$ cat src/rtl/mc_ctrl.sv
`default_nettype none
// ============================================================================
//  Module   : mc_ctrl
//  Purpose  : Multi-cycle MIPS-subset controller. A six-state FSM
//             (IF/DCD/EXE/MEM/WB/BR) sequences each instruction and
//             decodes it into datapath control strobes. It also counts
//             retired instructions.
//  Ports    : clk, rst           - clock, synchronous active-high reset
//             instr[31:0]        - instruction register contents
//             zero               - ALU equality flag (used in BR)
//             irwr, pcwr, rfwr,
//             dmwr               - write enables
//             npc_op, regdst,
//             alusrc, aluop,
//             extop, wbsel       - datapath selects
//             state[2:0]         - current FSM state
//             retired[31:0]      - completed-instruction count
//  Revision : 1.0  initial release
// ============================================================================
module mc_ctrl (
  input  logic        clk,
  input  logic        rst,
  input  logic [31:0] instr,
  input  logic        zero,
  output logic        irwr,
  output logic        pcwr,
  output logic [1:0]  npc_op,
  output logic        rfwr,
  output logic [1:0]  regdst,
  output logic        alusrc,
  output logic [1:0]  aluop,
  output logic [1:0]  extop,
  output logic        dmwr,
  output logic [1:0]  wbsel,
  output logic [2:0]  state,
  output logic [31:0] retired
);

  typedef enum logic [2:0] {
    S_IF  = 3'd0,
    S_DCD = 3'd1,
    S_EXE = 3'd2,
    S_MEM = 3'd3,
    S_WB  = 3'd4,
    S_BR  = 3'd5
  } state_t;

  state_t      state_q, state_d;
  logic [31:0] retired_q, retired_d;

  // --------------------------------------------------------------------------
  // Instruction decode
  // --------------------------------------------------------------------------
  logic [5:0] op;
  logic [5:0] funct;
  logic       is_rtype;
  logic       is_addu, is_subu, is_jr;
  logic       is_ori, is_lw, is_sw, is_beq, is_lui, is_j, is_jal;
  logic       is_alu_group;   // instructions that go through EXE then WB
  logic       unused_instr_bits;

  assign op       = instr[31:26];
  assign funct    = instr[5:0];
  assign is_rtype = (op == 6'b000000);
  assign is_addu  = is_rtype && (funct == 6'b100001);
  assign is_subu  = is_rtype && (funct == 6'b100011);
  assign is_jr    = is_rtype && (funct == 6'b001000);
  assign is_ori   = (op == 6'b001101);
  assign is_lw    = (op == 6'b100011);
  assign is_sw    = (op == 6'b101011);
  assign is_beq   = (op == 6'b000100);
  assign is_lui   = (op == 6'b001111);
  assign is_j     = (op == 6'b000010);
  assign is_jal   = (op == 6'b000011);
  assign is_alu_group = is_addu || is_subu || is_ori || is_lui;

  // Register fields are consumed by the datapath, not by the controller.
  assign unused_instr_bits = ^instr[25:6];

  // --------------------------------------------------------------------------
  // State and retire-counter registers
  // --------------------------------------------------------------------------
  always_ff @(posedge clk) begin
    if (rst) begin
      state_q   <= S_IF;
      retired_q <= 32'd0;
    end else begin
      state_q   <= state_d;
      retired_q <= retired_d;
    end
  end

  // --------------------------------------------------------------------------
  // Next-state and output decode
  // --------------------------------------------------------------------------
  // ALU controls are shared by EXE and WB so the ALU result stays stable
  // while it is being written back.
  logic [1:0] alu_aluop;
  logic       alu_alusrc;
  logic [1:0] alu_extop;

  always_comb begin
    alu_aluop  = 2'b00;
    alu_alusrc = 1'b0;
    alu_extop  = 2'b00;
    if (is_subu) begin
      alu_aluop = 2'b01;
    end else if (is_ori) begin
      alu_aluop  = 2'b10;
      alu_alusrc = 1'b1;
      alu_extop  = 2'b00;
    end else if (is_lui) begin
      alu_aluop  = 2'b10;
      alu_alusrc = 1'b1;
      alu_extop  = 2'b10;
    end else if (is_lw || is_sw) begin
      alu_aluop  = 2'b00;
      alu_alusrc = 1'b1;
      alu_extop  = 2'b01;
    end
  end

  logic irwr_raw, pcwr_raw, rfwr_raw, dmwr_raw;

  always_comb begin
    state_d  = S_IF;
    irwr_raw = 1'b0;
    pcwr_raw = 1'b0;
    rfwr_raw = 1'b0;
    dmwr_raw = 1'b0;
    npc_op   = 2'b00;
    regdst   = 2'b00;
    alusrc   = 1'b0;
    aluop    = 2'b00;
    extop    = 2'b00;
    wbsel    = 2'b00;

    case (state_q)
      S_IF: begin
        irwr_raw = 1'b1;
        pcwr_raw = 1'b1;
        npc_op   = 2'b00;
        state_d  = S_DCD;
      end

      S_DCD: begin
        if (is_j) begin
          pcwr_raw = 1'b1;
          npc_op   = 2'b10;
          state_d  = S_IF;
        end else if (is_jal) begin
          pcwr_raw = 1'b1;
          npc_op   = 2'b10;
          rfwr_raw = 1'b1;
          regdst   = 2'b10;
          wbsel    = 2'b10;
          state_d  = S_IF;
        end else if (is_jr) begin
          pcwr_raw = 1'b1;
          npc_op   = 2'b11;
          state_d  = S_IF;
        end else if (is_beq) begin
          state_d = S_BR;
        end else if (is_alu_group || is_lw || is_sw) begin
          state_d = S_EXE;
        end else begin
          state_d = S_IF;   // unknown: dropped, but still retired
        end
      end

      S_EXE: begin
        aluop  = alu_aluop;
        alusrc = alu_alusrc;
        extop  = alu_extop;
        if (is_lw || is_sw) begin
          state_d = S_MEM;
        end else if (is_alu_group) begin
          state_d = S_WB;
        end else begin
          state_d = S_IF;
        end
      end

      S_MEM: begin
        if (is_sw) begin
          dmwr_raw = 1'b1;
          state_d  = S_IF;
        end else if (is_lw) begin
          state_d = S_WB;
        end else begin
          state_d = S_IF;
        end
      end

      S_WB: begin
        rfwr_raw = 1'b1;
        aluop    = alu_aluop;
        alusrc   = alu_alusrc;
        extop    = alu_extop;
        if (is_rtype) begin
          regdst = 2'b01;
          wbsel  = 2'b00;
        end else if (is_lw) begin
          regdst = 2'b00;
          wbsel  = 2'b01;
        end else begin
          regdst = 2'b00;
          wbsel  = 2'b00;
        end
        state_d = S_IF;
      end

      S_BR: begin
        aluop    = 2'b01;
        alusrc   = 1'b0;
        npc_op   = 2'b01;
        pcwr_raw = zero;
        state_d  = S_IF;
      end

      default: begin
        // Encodings 6 and 7: drive nothing and recover to fetch.
        state_d = S_IF;
      end
    endcase
  end

  // An instruction retires on the edge that returns the FSM to fetch.
  always_comb begin
    retired_d = retired_q;
    if ((state_d == S_IF) && (state_q != S_IF)) begin
      retired_d = retired_q + 32'd1;
    end
  end

  // Write enables are gated by reset so no stray write occurs while the
  // FSM is being forced back to fetch.
  assign irwr = irwr_raw & ~rst;
  assign pcwr = pcwr_raw & ~rst;
  assign rfwr = rfwr_raw & ~rst;
  assign dmwr = dmwr_raw & ~rst;

  assign state   = state_q;
  assign retired = retired_q;

endmodule
`default_nettype wire

$ cat config.mk
export PLATFORM = ihp-sg13g2
export DESIGN_NAME = mc_ctrl
export DESIGN_NICKNAME = d
export VERILOG_FILES = /design/src/rtl/mc_ctrl.sv
export SDC_FILE = /design/constraint.sdc
export NUM_CORES = 1
export LEC_CHECK = 0
export ABC_AREA = 1
export ABC_CLOCK_PERIOD_IN_PS = 2100
export BUFFER_PORTS_ARGS = -buffer_cell sg13g2_buf_2
export CORE_ASPECT_RATIO = 0.9
export CORE_MARGIN = 20
export CORE_UTILIZATION = 25
export CTS_BUF_LIST = sg13g2_buf_4 sg13g2_buf_8
export DETAILED_ROUTE_END_ITERATION = 6
export HOLD_SLACK_MARGIN = 0.02
export PLACE_DENSITY = 0.41
export SETUP_SLACK_MARGIN = 0.4
export SYNTH_ARGS = -nofsm -noshare
export SYNTH_HDL_FRONTEND = slang
export SYNTH_SLANG_ARGS = --single-unit
export TNS_END_PERCENT = 30
$ cat constraint.sdc
create_clock -name clk -period 2.1 [get_ports clk]
set_input_delay 0.42 -clock clk [delete_from_list [all_inputs] [get_ports clk]]
set_output_delay 0.42 -clock clk [all_outputs]
set_load 0.01 [all_outputs]
$ cat ihp-sg13g2_excerpts/config.mk
# Some lines of ihp-sg13g2/config.mk
# A value set with ?= is a default, which the design's own settings replace.
export DONT_USE_CELLS += \
sg13g2_lgcp_1 \
sg13g2_sighold \
sg13g2_slgcp_1 \
sg13g2_dfrbp_2
export IO_PLACER_V ?= Metal2
export IO_PLACER_H ?= Metal3
export CORE_MARGIN ?= 17.5
export PLACE_DENSITY ?= 0.65
export MIN_ROUTING_LAYER    ?= Metal2
export MAX_ROUTING_LAYER    ?= Metal5
$ cat ihp-sg13g2_excerpts/tech.lef
# Some lines of ihp-sg13g2/lef/sg13g2_tech.lef
LAYER Metal2
  TYPE ROUTING ;
  DIRECTION VERTICAL ;
  PITCH 0.48 ;
  WIDTH 0.20 ;
END Metal2
LAYER Metal3
  TYPE ROUTING ;
  DIRECTION HORIZONTAL ;
  PITCH 0.42 ;
  WIDTH 0.20 ;
END Metal3
LAYER Metal4
  TYPE ROUTING ;
  DIRECTION VERTICAL ;
  PITCH 0.48 ;
  WIDTH 0.20 ;
END Metal4
LAYER Metal5
  TYPE ROUTING ;
  DIRECTION HORIZONTAL ;
  PITCH 0.42 ;
  WIDTH 0.20 ;
END Metal5
# Some lines of ihp-sg13g2/lef/sg13g2_stdcell.lef
SITE CoreSite
  CLASS CORE ;
  SIZE 0.48 BY 3.78 ;
END CoreSite
$ cat ihp-sg13g2_excerpts/setRC.tcl
# Some lines of ihp-sg13g2/setRC.tcl
# kohm/um and pF/um, for estimates until the routed wires are extracted.
set_layer_rc -layer Metal2 -resistance 2.53519E-03 -capacitance 1.69121E-04
set_layer_rc -layer Metal3 -resistance 1.54329E-03 -capacitance 1.82832E-04
set_layer_rc -layer Metal4 -resistance 6.31424E-04 -capacitance 1.66454E-04
set_layer_rc -layer Metal5 -resistance 6.84051E-04 -capacitance 8.57431E-05
set_wire_rc -signal -resistance 2.07259E-03 -capacitance 1.73072E-04
set_wire_rc -clock -resistance 2.48603E-03 -capacitance 1.44812E-04
$ cat ihp-sg13g2_excerpts/cells.lib
/* An excerpt, not the whole library; the values are those that the flow read. Cells: for some kinds
   of gate, the type with the most instances after synthesis of the first run. It also covers part
   of the worst setup path after synthesis of the first run. Some of that path's arcs have their
   delay table, in full. Other cells, attributes and tables are omitted. */
/* ihp-sg13g2/lib/sg13g2_stdcell_typ_1p20V_25C.lib */
library (sg13g2_stdcell_typ_1p20V_25C) {
  delay_model : table_lookup;
  capacitive_load_unit (1,pf);
  leakage_power_unit : "1pW";
  time_unit : "1ns";
  voltage_unit : "1V";
  nom_temperature : 25;
  nom_voltage : 1.2;
  operating_conditions (sg13g2_stdcell_typ_1p20V_25C) {
    process : 1;
    temperature : 25;
    voltage : 1.2;
  }
  lu_table_template (TIMING_DELAY_7x7ds1) {
    variable_1 : input_net_transition;
    variable_2 : total_output_net_capacitance;
  }
  cell (sg13g2_inv_1) {
    area : 5.4432;
    cell_leakage_power : 63.0032;
    pin (Y) {
      direction : "output";
      function : "!(A)";
    }
    pin (A) {
      direction : "input";
      capacitance : 0.00286745;
      rise_capacitance : 0.0029192;
      fall_capacitance : 0.00281571;
    }
  }
  cell (sg13g2_inv_4) {
    area : 10.8864;
    pin (Y) {
      direction : "output";
      function : "!(A)";
      timing () {
        related_pin : "A";
        timing_sense : negative_unate;
        timing_type : combinational;
        cell_rise (TIMING_DELAY_7x7ds1) {
          index_1 ("0.0186, 0.0966, 0.174, 0.3294, 0.6408, 1.263, 2.5074");
          index_2 ("0.001, 0.0936, 0.156, 0.2592, 0.432, 0.72, 1.2");
          values ( \
            "0.01671, 0.0844096, 0.127816, 0.19952, 0.319393, 0.519524, 0.852236", \
            "0.031066, 0.126824, 0.17191, 0.243966, 0.363921, 0.563875, 0.897199", \
            "0.0379709, 0.16034, 0.210845, 0.285806, 0.406411, 0.6062, 0.939507", \
            "0.0459545, 0.212193, 0.275806, 0.363018, 0.491678, 0.694287, 1.02737", \
            "0.0547583, 0.287164, 0.373185, 0.487323, 0.642389, 0.864387, 1.20605", \
            "0.0626853, 0.384039, 0.507319, 0.662527, 0.868879, 1.14411, 1.53181", \
            "0.0663318, 0.503964, 0.678712, 0.903827, 1.19042, 1.56368, 2.05668" \
          );
        }
      }
    }
    pin (A) {
      direction : "input";
      capacitance : 0.0112211;
      rise_capacitance : 0.0114223;
      fall_capacitance : 0.0110198;
    }
  }
  cell (sg13g2_nand2_1) {
    area : 7.2576;
    cell_leakage_power : 81.2456;
    pin (Y) {
      direction : "output";
      function : "!(A*B)";
    }
    pin (A) {
      direction : "input";
      capacitance : 0.00288593;
      rise_capacitance : 0.00292764;
      fall_capacitance : 0.00284422;
    }
    pin (B) {
      direction : "input";
      capacitance : 0.00297812;
      rise_capacitance : 0.00309603;
      fall_capacitance : 0.0028602;
    }
  }
  cell (sg13g2_nand2_2) {
    area : 10.8864;
    pin (Y) {
      direction : "output";
      function : "!(A*B)";
      timing () {
        related_pin : "B";
        timing_sense : negative_unate;
        timing_type : combinational;
        cell_rise (TIMING_DELAY_7x7ds1) {
          index_1 ("0.0186, 0.0966, 0.174, 0.3294, 0.6408, 1.263, 2.5074");
          index_2 ("0.001, 0.0468, 0.078, 0.1296, 0.216, 0.36, 0.6");
          values ( \
            "0.0246127, 0.0903247, 0.133784, 0.205462, 0.325464, 0.525477, 0.858124", \
            "0.0487727, 0.133504, 0.17829, 0.250165, 0.370137, 0.570481, 0.902809", \
            "0.0611994, 0.168046, 0.21761, 0.292105, 0.412426, 0.612261, 0.945095", \
            "0.0776601, 0.22231, 0.28416, 0.370306, 0.49817, 0.700453, 1.03333", \
            "0.0970966, 0.301209, 0.384331, 0.496352, 0.649772, 0.871069, 1.21215", \
            "0.117837, 0.402762, 0.52099, 0.672913, 0.87744, 1.15228, 1.53852", \
            "0.135257, 0.528177, 0.697817, 0.918504, 1.20165, 1.57283, 2.06489" \
          );
        }
      }
    }
    pin (A) {
      direction : "input";
      capacitance : 0.00559162;
      rise_capacitance : 0.00568422;
      fall_capacitance : 0.00549903;
    }
    pin (B) {
      direction : "input";
      capacitance : 0.00571313;
      rise_capacitance : 0.00595231;
      fall_capacitance : 0.00547395;
    }
  }
  cell (sg13g2_nor2_1) {
    area : 7.2576;
    cell_leakage_power : 82.9235;
    pin (Y) {
      direction : "output";
      function : "!(A+B)";
    }
    pin (A) {
      direction : "input";
      capacitance : 0.00304068;
      rise_capacitance : 0.00301218;
      fall_capacitance : 0.00306918;
    }
    pin (B) {
      direction : "input";
      capacitance : 0.00291906;
      rise_capacitance : 0.00299277;
      fall_capacitance : 0.00284534;
    }
  }
}
* Use of the excerpt's cells after synthesis of the first run *
instances and area
  cell                           number  total area (µm²)
  nor2_1                         39      283.0
  nand2_1                        38      275.8
  inv_1                          36      196.0
  nand2_2                        6       65.3
  inv_4                          2       21.8
  types not in the excerpt (19)  152     2854.1
  total                          273     3695.9

* Worst setup path after synthesis of the first run, arc by arc *
Ideal clock, no wire load.

launch
  path kind = input to register
  arrival at the input port = 0.4200 ns

arcs
  cell     pins    edges         slew at the input (ns)  fanout  output load (pF)  arc delay (ns)
  nand2_2  B -> Y  fall -> rise  0.0000                  2       0.0060            0.0255
  nor2_1   B -> Y  rise -> fall  0.0218                  1       0.0026            0.0265
  and3_2   A -> X  fall -> fall  0.0166                  3       0.0167            0.0946
  inv_4    A -> Y  fall -> rise  0.0424                  5       0.0151            0.0327
  nand3_1  B -> Y  rise -> fall  0.0271                  1       0.0028            0.0674
  nand2_1  A -> Y  fall -> rise  0.0555                  2       0.0087            0.0582
  nand2_2  A -> Y  rise -> fall  0.0516                  1       0.0055            0.0472
  nor2_2   B -> Y  fall -> rise  0.0350                  9       0.0298            0.1253
  nand2_2  A -> Y  rise -> fall  0.1403                  1       0.0110            0.0848
  inv_4    A -> Y  fall -> rise  0.0646                  5       0.0176            0.0403
  nand2_2  A -> Y  rise -> fall  0.0334                  3       0.0111            0.0547
  nor3_2   C -> Y  fall -> rise  0.0554                  4       0.0115            0.1053
  nand3_1  A -> Y  rise -> fall  0.1138                  5       0.0176            0.1853
  nor3_2   C -> Y  fall -> rise  0.1732                  5       0.0204            0.1806
  inv_2    A -> Y  rise -> fall  0.1780                  3       0.0108            0.0666
  nor2_2   B -> Y  fall -> rise  0.0482                  2       0.0060            0.0552
  nor2_1   B -> Y  rise -> fall  0.0480                  1       0.0055            0.0421
  nor2_2   B -> Y  fall -> rise  0.0400                  1       0.0014            0.0380

at the end point
  arrival time = 1.7502 ns
  required time = 1.9816 ns
  path slack = 0.2314 ns

==> flow_metrics.env, run 1 <==
export IMPL_status="finished, final reports clean"
export IMPL_antenna_found_initial=0
export IMPL_vias=2175
export IMPL_fillCellCount=962
export IMPL_fin_util_pct=38.6
export IMPL_overflow=0
export IMPL_port_buffer_count=64
export IMPL_dp_hpwl_mm=7.04
export IMPL_ctsRootBufferMaster="buf_4"
export IMPL_clock_sinks=35
export IMPL_yosysTopAreaCell="dfrbpq_1"
export IMPL_yosys_warnings=1
export IMPL_syn_instance_count=273
export IMPL_skew_ns=0.00462
export IMPL_gp_congestion=0.481
export IMPL_synth_seq_cells=35
export IMPL_stdcell_area_um2=5410
export IMPL_slew_headroom_pct=86.0
export IMPL_syn2layout_area_growth_pct=46.2
export IMPL_period_share_pct=87.1
export IMPL_r2r_start="retired[6]"
export IMPL_grt_pass1_wl_mm=13.8
export IMPL_ir_worst_vdd_mv=5.01
export IMPL_nets=480
export IMPL_dp_cells=376
export IMPL_synth_area_per_cell_um2=13.5
export IMPL_min_period_ns=1.83
export IMPL_drt_wl_total_mm=9.53
export IMPL_die_area_um2=26100
export IMPL_power_density_nw_per_um2=246
export IMPL_start_util_pct=26.4
export IMPL_grt_max_degree=9
export IMPL_synth_distinct_cells=24
export IMPL_worst_ep_required_time_ns=2.20
export IMPL_end_kind="register"
export IMPL_die_h_um=155
export IMPL_ant_nets=0
export IMPL_whs_ns=0.305
export IMPL_final_layout_size_suffix_gt1_share_pct=28.6
export IMPL_synth_top_area_share_pct=46.4
export IMPL_cts_tree="done"
export IMPL_worstMarginPinSlew_ns=0.351
export IMPL_start_kind="register"
export IMPL_h_tree_depth=3
export IMPL_drv_fanout=0
export IMPL_insertion_delay_ns=0.23
export IMPL_hold_path_class="register to register"
export IMPL_r2r_end="retired[6]"
export IMPL_cts_hold_buf=0
export IMPL_dp_slack_ns=0.117
export IMPL_num_io_pins=85
export IMPL_cap_viol_max_count=0
export IMPL_hold_depth=2
export IMPL_drc=0
export IMPL_diodes=0
export IMPL_avgViaCountPerCell=4.85
export IMPL_seq_area_frac_synth_pct=46.4
export IMPL_tns_ns=0
export IMPL_endpoint="retired[6]"
export IMPL_ys_top_cells_by_area="dfrbpq_1 46%, nor2_1 7.7%, nor3_1 7.6%, nand2_1 7.5%, inv_1 5.3%"
export IMPL_hold_viol_final=0
export IMPL_synth_ff_type="dfrbpq_1"
export IMPL_setup_ws_ns=0.272
export IMPL_crit_fanout=4
export IMPL_tap_cells=0
export IMPL_die_x_um=168
export IMPL_fmax_ghz=0.547
export IMPL_core_um2=14000
export IMPL_cp_data_arrival_time_ns=1.93
export IMPL_grt_pass1_vias=2214
export IMPL_worstSetupPathType="register to register"
export IMPL_drt_initial_drc_count=74
export IMPL_numCtsBuffers=9
export IMPL_synth_area_um2=3700
export IMPL_place_area_um2=4560
export IMPL_path_clk_slew_ns=0.04
export IMPL_wl_per_cell_um=21.3
export IMPL_cts_buffer_depth=2
export IMPL_rr_worst_depth=23
export IMPL_regToRegSetupSlack_ns=0.27
export IMPL_grtUsageTotal_pct=4.82
export IMPL_stdcell_count=448
export IMPL_std_cell_rows=29
export IMPL_leakagePower_nw=552
export IMPL_cp_startpoint="retired[6]"
export IMPL_finalPower_mw=1.33
export IMPL_report_final_slew_viol_count=0
export IMPL_setup_violations_final=0
export IMPL_rsz0062_at_grt="true"
export IMPL_drtPass1Iterations=4
-- layer usage --
| layer | global-route usage, % | up-vias | routed length, um |
|---|---|---|---|
| Metal1 | - | 1233 | - |
| Metal2 | 11.8 | 917 | 5410 |
| Metal3 | 7.81 | 25 | 3930 |
| Metal4 | 0.212 | 0 | 182 |
| Metal5 | 0 | - | 0 |
-- what timing repair did --
item	4_1_cts	5_1_grt
setup buffers	25	33
setup endpoints to repair	9	32
cloned	0	0
pin swaps	6	20
resized for setup	14	26
endpoints found under the hold margin	0	0
-- placed cells by master (no fill, tap or decap), drive strengths merged --
master / instances
buf: 141
inv: 46
nand2: 44
nor2: 43
tiehi: 35
dfrbpq: 35
nor3: 34
a21oi: 18
nand3: 15
nor2b: 8
o21ai: 6
nand4: 5
nor4: 5
and2: 4
and3: 4
nand3b: 3
xnor2: 2
-- synthesized netlist by cell type (5+ instances only) --
master    instances
a21oi_1          18
buf_1             5
dfrbpq_1         35
inv_1            36
nand2_1          38
nand2_2           6
nand3_1          15
nand4_1           5
nor2_1           39
nor2b_1           8
nor3_1           31
o21ai_1           6
-- state kept, by name, indices dropped and copies added, names as in the netlist --
| name | count |
|---|---|
| retired | 32 |
| state | 3 |
-- worst max-delay path, stage by stage (launching register included) --
cell      delay, ns
dfrbpq_2       0.21
buf_1          0.07
buf_1          0.06
buf_1          0.06
buf_1          0.06
buf_1          0.07
buf_1          0.07
buf_1          0.06
buf_1          0.06
buf_1          0.06
buf_1          0.07
buf_1          0.07
buf_1          0.06
buf_1          0.06
buf_1          0.07
buf_1          0.07
buf_1          0.07
buf_1          0.07
buf_1          0.06
buf_1          0.07
buf_1          0.06
buf_1          0.07
nor2_1         0.04
nor3_1         0.07
-- worst min-delay path by stage --
| stage | from | end | slack (ns) |
|---|---|---|---|
| finish | retired[30] | retired[30] | 0.30 |
| floorplan | retired[30] | retired[30] | 0.30 |
| global placement | retired[30] | retired[30] | 0.29 |
| CTS | retired[30] | retired[30] | 0.31 |
| global route | retired[31] | retired[31] | 0.33 |
| detailed placement | retired[31] | retired[31] | 0.30 |
-- power breakdown --
group / switching [mW] / total, mW / internal, mW
Sequential: 0.00237 / 0.908 / 0.906
Clock: 0.174 / 0.338 / 0.164
Combinational: 0.0440 / 0.0803 / 0.0363
Total: 0.220 / 1.33 / 1.11
-- area by class of cell --
| class | instances | area (um^2) | area share [%] |
|---|---|---|---|
| multi-input cells | 191 | 1780 | 33.0 |
| clock inverters | 5 | 27.2 | 0.504 |
| tie cells | 35 | 254 | 4.70 |
| inverters | 41 | 247 | 4.57 |
| repair buffers | 132 | 1230 | 22.8 |
| clock buffers | 9 | 131 | 2.42 |
| flip-flops and latches | 35 | 1730 | 32.0 |
-- kinds of logic after synthesis --
family | after synthesis | share of synthesized area [%]
and+or+nand+nor | 165 | 39.3
DFF | 35 | 46.4
other | 1 | 0.196
buffers and inverters | 46 | 7.46
AOI/OAI and AO/OA | 24 | 5.89
xor gates and xnor gates | 2 | 0.785
No activity file was read; power rests on OpenSTA's default activity.
==> run 2: changes to the inputs <==
ABC_AREA = not set   (was 1)
PLACE_DENSITY = 0.4   (was 0.41)
==> run 2 against run 1 <==
Net effect: non-clock buffer count is 27 lower; core utilization is 4.7 points lower; first-iteration DRC count is 32% higher; worst hold slack worse by 0.027 ns; critical endpoint is now pcwr; largest power group unchanged.
==> flow_metrics.env, run 2 <==
export IMPL_syn_instance_count=292
export IMPL_drv_fanout=0
export IMPL_dp_cells=398
export IMPL_drc=0
export IMPL_p_sw_share_pct=17.4
export IMPL_setup_ws_ns=0.433
export IMPL_hold_path_class="register to register"
export IMPL_fillCellCount=1164
export IMPL_drt_wl_total_mm=10.3
export IMPL_path_clk_slew_ns=0.03
export IMPL_largest_register_ff_count=32
export IMPL_h_tree_depth=3
export IMPL_core_um2=16800
export IMPL_gp_congestion=0.503
export IMPL_worstMarginPinSlew_ns=0.300
export IMPL_leakagePower_nw=708
export IMPL_dp_hpwl_mm=8.08
export IMPL_numCtsBuffers=9
export IMPL_intPower_mw=1.28
export IMPL_synth_ff_type="dfrbpq_1"
export IMPL_worstSetupPathType="input port to output pin"
export IMPL_seqCellArea_um2=1710
export IMPL_synth_top_area_share_pct=39.2
export IMPL_synth_distinct_cells=32
export IMPL_insertion_delay_ns=0.17
export IMPL_min_period_ns=1.67
export IMPL_wl_metal3_mm=4.73
export IMPL_fmax_ghz=0.600
export IMPL_clkPwrFrac_pct=33.3
export IMPL_wl_per_cell_um=24.2
export IMPL_clock_sinks=35
export IMPL_seq_area_frac_synth_pct=39.2
export IMPL_yosys_warnings=1
export IMPL_ys_top_cells_by_area="dfrbpq_1 39%, mux2_1 7.5%, nor2_1 5.1%, a21oi_1 4.6%, nor2b_1 3.7%"
export IMPL_grt_pass1_wl_mm=15.9
export IMPL_start_util_pct=26.0
export IMPL_drtPass1Iterations=4
export IMPL_slew_headroom_pct=88.0
export IMPL_status="finished, final reports clean"
export IMPL_skew_ns=0.00383
export IMPL_wirelength_metal2_mm=5.58
export IMPL_multi_input_area_um2=2430
export IMPL_worst_ep_required_time_ns=1.68
export IMPL_cts_hold_buf=0
export IMPL_rsz0062_at_grt="true"
export IMPL_whs_ns=0.277
export IMPL_cap_viol_max_count=0
export IMPL_cts_tree="done"
export IMPL_syn2layout_area_growth_pct=30.5
export IMPL_ctsRootBufferMaster="buf_8"
export IMPL_hold_viol_final=0
export IMPL_synth_area_per_cell_um2=15.0
export IMPL_ir_worst_vdd_mv=3.28
export IMPL_avgViaCountPerCell=5.49
export IMPL_cp_data_arrival_time_ns=1.25
export IMPL_comb_power_share_pct=7.9
export IMPL_die_x_um=179
export IMPL_seq_power_share_pct=58.8
export IMPL_die_area_um2=29700
export IMPL_num_io_pins=85
export IMPL_regToRegSetupSlack_ns=0.50
export IMPL_vias=2343
export IMPL_antenna_found_initial=0
export IMPL_overflow=0
export IMPL_grt_max_degree=9
export IMPL_dp_slack_ns=0.130
export IMPL_diodes=0
export IMPL_port_buffer_count=64
export IMPL_final_layout_size_suffix_gt1_share_pct=24.8
export IMPL_synthTopCellsByCount="35 x dfrbpq_1, 31 x nor2_1, 22 x a21oi_1"
export IMPL_switchingPower_mw=0.271
export IMPL_end_kind="output pin"
export IMPL_start_kind="input port"
export IMPL_setup_violations_final=0
export IMPL_cts_buffer_depth=2
export IMPL_layout_common_cells="65 x buf_2, 35 x dfrbpq_1, 35 x tiehi, 32 x buf_1, 31 x nor2_1"
export IMPL_ant_nets=0
export IMPL_crit_fanout=3
export IMPL_drt_initial_drc_count=98
export IMPL_grtUsageTotal_pct=4.83
export IMPL_layout_commonest_cell="buf_2"
export IMPL_die_h_um=166
export IMPL_synth_seq_cells=35
export IMPL_report_final_slew_viol_count=0
export IMPL_synth_area_um2=4380
export IMPL_period_share_pct=79.4
export IMPL_tap_cells=0
export IMPL_std_cell_rows=32
export IMPL_stdcell_count=427
export IMPL_nets=459
export IMPL_synth_most_common_cell="dfrbpq_1"
export IMPL_grt_pass1_vias=2456
export IMPL_power_density_nw_per_um2=272
export IMPL_dr_wl_metal4_um=24
export IMPL_yosysTopAreaCell="dfrbpq_1"
export IMPL_tns_ns=0
## run 2: changes by cell type after synthesis, sizes merged, moves of 12 or more
cell,change
nand2,-32
inv,-25
mux2,+18
buf,+13
nor3,-13
nor2,-12
## run 2: through the flow
stage	total power, mW	utilization, %	cell area, um^2
global placement	1.03	31.1	5230
CTS	1.56	32.8	5520
floorplan	0.991	-	4620
detailed placement	1.03	31.1	5230
finish	1.55	33.9	5710
global route	1.62	33.9	5710
## run 2: layout make-up
| type | count | area share [%] |
|---|---|---|
| flip-flops and latches | 35 | 30.0 |
| repair buffers | 105 | 17.2 |
| clock buffers | 9 | 3.72 |
| inverters | 16 | 1.52 |
| clock inverters | 5 | 0.476 |
| multi-input cells | 222 | 42.6 |
| tie cells | 35 | 4.45 |
## run 2: power by group through the flow
| stage | logic (mW) | registers (mW) | clock network, mW |
|---|---|---|---|
| final | 0.123 | 0.914 | 0.518 |
| after global routing | 0.137 | 0.914 | 0.567 |
| after CTS | 0.109 | 0.913 | 0.537 |
| after detailed placement | 0.107 | 0.922 | 0 |
| after global placement | 0.107 | 0.921 | 0 |
| after floorplan | 0.0702 | 0.921 | 0 |
## run 2: final timing paths
| path | startpoint | end | depth (start not counted) |
|---|---|---|---|
| worst max-delay path | instr[2] | pcwr | 8 |
| worst min-delay path | state[2] | state[0] | 1 |
| worst max register to register | state[2] | retired[18] | 8 |
| worst min register to register | state[2] | state[0] | 1 |
## run 2: critical path, stage by stage
cell and delay, ns:
buf_2 0.06, or4_1 0.25, nor3_2 0.14, nand2_2 0.09, a21oi_2 0.09, a21oi_1 0.04
nor2_1 0.06, buf_2 0.09
## run 2: layer usage
metal / global-route usage (%) / share of wire, % / vias up
Metal5: 0 / 0 / -
Metal4: 0 / 0.23 / 0
Metal3: 8.10 / 46 / 8
Metal2: 11.6 / 54 / 1039
Metal1: - / - / 1296
## run 2: kinds of logic (layout without fill, tap and decap cells)
| family | after synthesis | after routing | synth area share [%] |
|---|---|---|---|
| simple gates | 163 | 163 | 37.4 |
| compound gates | 40 | 40 | 8.58 |
| flops | 35 | 35 | 39.2 |
| buf+inv | 34 | 135 | 6.92 |
| mux | 18 | 18 | 7.46 |
| other cells | 1 | 35 | 0.166 |
| xor+xnor | 1 | 1 | 0.332 |
## run 2: what timing repair did
item | 4_1_cts | 5_1_grt
pin swaps | 3 | 11
setup buffers | 3 | 12
cloned | 0 | 0
gates resized for setup | 5 | 10
setup endpoints to repair | 22 | 32
==> run 3: changes to the inputs <==
ABC_AREA = 1   (was not set)
ABC_CLOCK_PERIOD_IN_PS = 1400   (was 2100)
PLACE_DENSITY = 0.43   (was 0.4)
clock period = 1.4 ns   (was 2.1 ns; I/O delays follow)
==> run 3 against run 2 <==
Net effect: the flow now finishes with violations (setup timing); setup slack worse by 0.67 ns; wire length about the same; critical endpoint is now state[1]; global-route usage up 0.60 points.
==> flow_metrics.env, run 3 (same netlist as run 1, synthesis figures left out) <==
export IMPL_port_buffer_count=64
export IMPL_drc=0
export IMPL_hold_path_class="input port to register"
export IMPL_clock_sinks=35
export IMPL_stdcell_count=522
export IMPL_largest_register_ff_count=32
export IMPL_diodes=0
export IMPL_wirelength_metal2_mm=5.96
export IMPL_cts_hold_buf=0
export IMPL_slew_headroom_pct=91.7
export IMPL_die_h_um=155
export IMPL_std_cell_rows=29
export IMPL_fillCellCount=930
export IMPL_slowest_delay_ns=0.15
export IMPL_worstMarginPinSlew_ns=0.207
export IMPL_setup_violations_final=23
export IMPL_gp_congestion=0.498
export IMPL_dr_wl_metal4_um=117
export IMPL_core_um2=14000
export IMPL_switchingPower_mw=0.363
export IMPL_drt_wl_total_mm=10.3
export IMPL_cts_buffer_depth=2
export IMPL_start_util_pct=26.4
export IMPL_intPower_mw=1.70
export IMPL_ctsRootBufferMaster="buf_4"
export IMPL_p_sw_share_pct=17.6
export IMPL_layout_commonest_cell="buf_1"
export IMPL_nets=552
export IMPL_status="finished with violations"
export IMPL_grt_pass1_wl_mm=15.8
export IMPL_path_clk_slew_ns=0.04
export IMPL_top_layer="Metal5"
export IMPL_end_kind="register"
export IMPL_wl_per_cell_um=19.8
export IMPL_crit_family="buffers and inverters"
export IMPL_cp_data_arrival_time_ns=1.75
export IMPL_die_x_um=168
export IMPL_leakagePower_nw=506
export IMPL_skew_ns=0.00732
export IMPL_clkPwrFrac_pct=25.5
export IMPL_crit_fanout=3
export IMPL_overflow=0
export IMPL_dp_slack_ns=-0.441
export IMPL_min_period_ns=1.64
export IMPL_dp_cells=458
export IMPL_grtUsageTotal_pct=5.43
export IMPL_violations="setup timing"
export IMPL_finalPower_mw=2.06
export IMPL_h_tree_depth=3
export IMPL_insertion_delay_ns=0.23
export IMPL_cp_num_buf_inv=13
export IMPL_worstSetupPathType="input port to register"
export IMPL_layout_common_cells="117 x buf_1, 75 x buf_2, 36 x inv_1, 35 x tiehi"
export IMPL_comb_power_share_pct=8.2
export IMPL_syn2layout_area_growth_pct=69.7
export IMPL_worst_ep_required_time_ns=1.51
export IMPL_hold_viol_final=0
export IMPL_dp_hpwl_mm=7.61
export IMPL_num_io_pins=85
export IMPL_report_final_slew_viol_count=0
export IMPL_cts_tree="done"
export IMPL_tap_cells=0
export IMPL_crit_chain="buf_16 > nor3_2 > nand2_2 > nor2_2 > nand3b_1 > nand3_1 > nand2_2 > buf_1 > buf_1 > buf_1 > buf_1 > buf_1 > buf_1 > buf_1 > buf_1 > buf_1 > buf_1 > buf_1 > buf_1 > nor2_2"
export IMPL_setup_ws_ns=-0.238
export IMPL_vias=2395
export IMPL_drtPass1Iterations=4
export IMPL_fmax_ghz=0.610
export IMPL_ant_nets=0
export IMPL_start_kind="input port"
export IMPL_grt_max_degree=9
export IMPL_cpMaxStageDelayCell="nand3b_1"
export IMPL_period_share_pct=117
export IMPL_grt_pass1_vias=2515
export IMPL_avgViaCountPerCell=4.59
export IMPL_drt_initial_drc_count=113
export IMPL_rsz0062_at_grt="true"
export IMPL_cap_viol_max_count=0
export IMPL_drv_fanout=0
export IMPL_antenna_found_initial=0
export IMPL_cp_common_cell="buf_1"
export IMPL_final_layout_size_suffix_gt1_share_pct=36.0
export IMPL_power_density_nw_per_um2=328
export IMPL_die_area_um2=26100
export IMPL_wl_metal3_mm=4.24
export IMPL_numCtsBuffers=9
export IMPL_ir_worst_vdd_mv=5.78
export IMPL_seq_power_share_pct=66.2
==> run 3: cell count changes in the layout (fill, tap and decap cells not counted), moves of 12 or more <==
| cell | change |
|---|---|
| buf_1 | +85 |
| nor2b_1 | -12 |
| nand2_2 | +19 |
| nor2_2 | +21 |
| inv_1 | +15 |
| nand2_1 | +13 |
| mux2_1 | -18 |
==> run 3: layer usage <==
metal / GRT usage, % / vias up
Metal1: - / 1378
Metal2: 14.1 / 990
Metal3: 8.31 / 24
Metal4: 0 / 3
Metal5: 0 / -
==> run 3: final timing paths <==
| kind | start | to | slack, ns | depth (start not counted) |
|---|---|---|---|---|
| max reg2reg | retired[5] | retired[28] | -0.19 | 13 |
| max | instr[31] | state[1] | -0.24 | 20 |
| min reg2reg | retired[29] | retired[29] | 0.31 | 2 |
| min | rst | retired[9] | 0.30 | 2 |
==> run 3: area by class of cell <==
cell class,count,area (um^2),share of cell area [%]
flip-flops and latches,35,1730,27.7
clock buffers,9,131,2.08
repair buffers,204,1880,29.9
clock inverters,7,38.1,0.607
inverters,41,274,4.37
multi-input cells,191,1960,31.3
tie cells,35,254,4.05
==> run 3: per-stage QoR <==
step / setup TNS (ns) / hold WS [ns] / utilization [%] / area, um^2
2_1_floorplan: -2.24 / 0.300 / - / 3980
3_3_place_gp: -8.97 / 0.295 / 37.2 / 5200
3_5_place_dp: -8.24 / 0.300 / 37.2 / 5200
4_1_cts: -2.69 / 0.298 / 42.8 / 5990
5_1_grt: -6.58 / 0.287 / 44.8 / 6270
6_report: -2.60 / 0.298 / 44.8 / 6270
==> run 3: power groups by stage <==
stage	registers, mW	logic, mW	clock network, mW
floorplan	1.38	0.0511	0
global placement	1.38	0.120	0
detailed placement	1.38	0.122	0
CTS	1.36	0.156	0.544
global route	1.36	0.187	0.597
finish	1.36	0.170	0.525
==> run 3: worst register-to-register path: stages, from the launching register on <==
cell and delay, ns:
dfrbpq_2 0.19, nand2_2 0.05, nor2_2 0.06, nand3_1 0.13, nor3_2 0.12, nand4_1 0.11
nor3_1 0.11, nand4_1 0.18, nor4_2 0.12, buf_2 0.14, nand4_1 0.10, nand2_1 0.05
nand2_1 0.05, a21oi_1 0.06
==> run 3: repair_timing <==
item	in CTS	in global routing
setup endpoints to repair	47	55
resized for setup	45	49
gates cloned	0	0
pin swaps	33	16
setup buffers	43	5
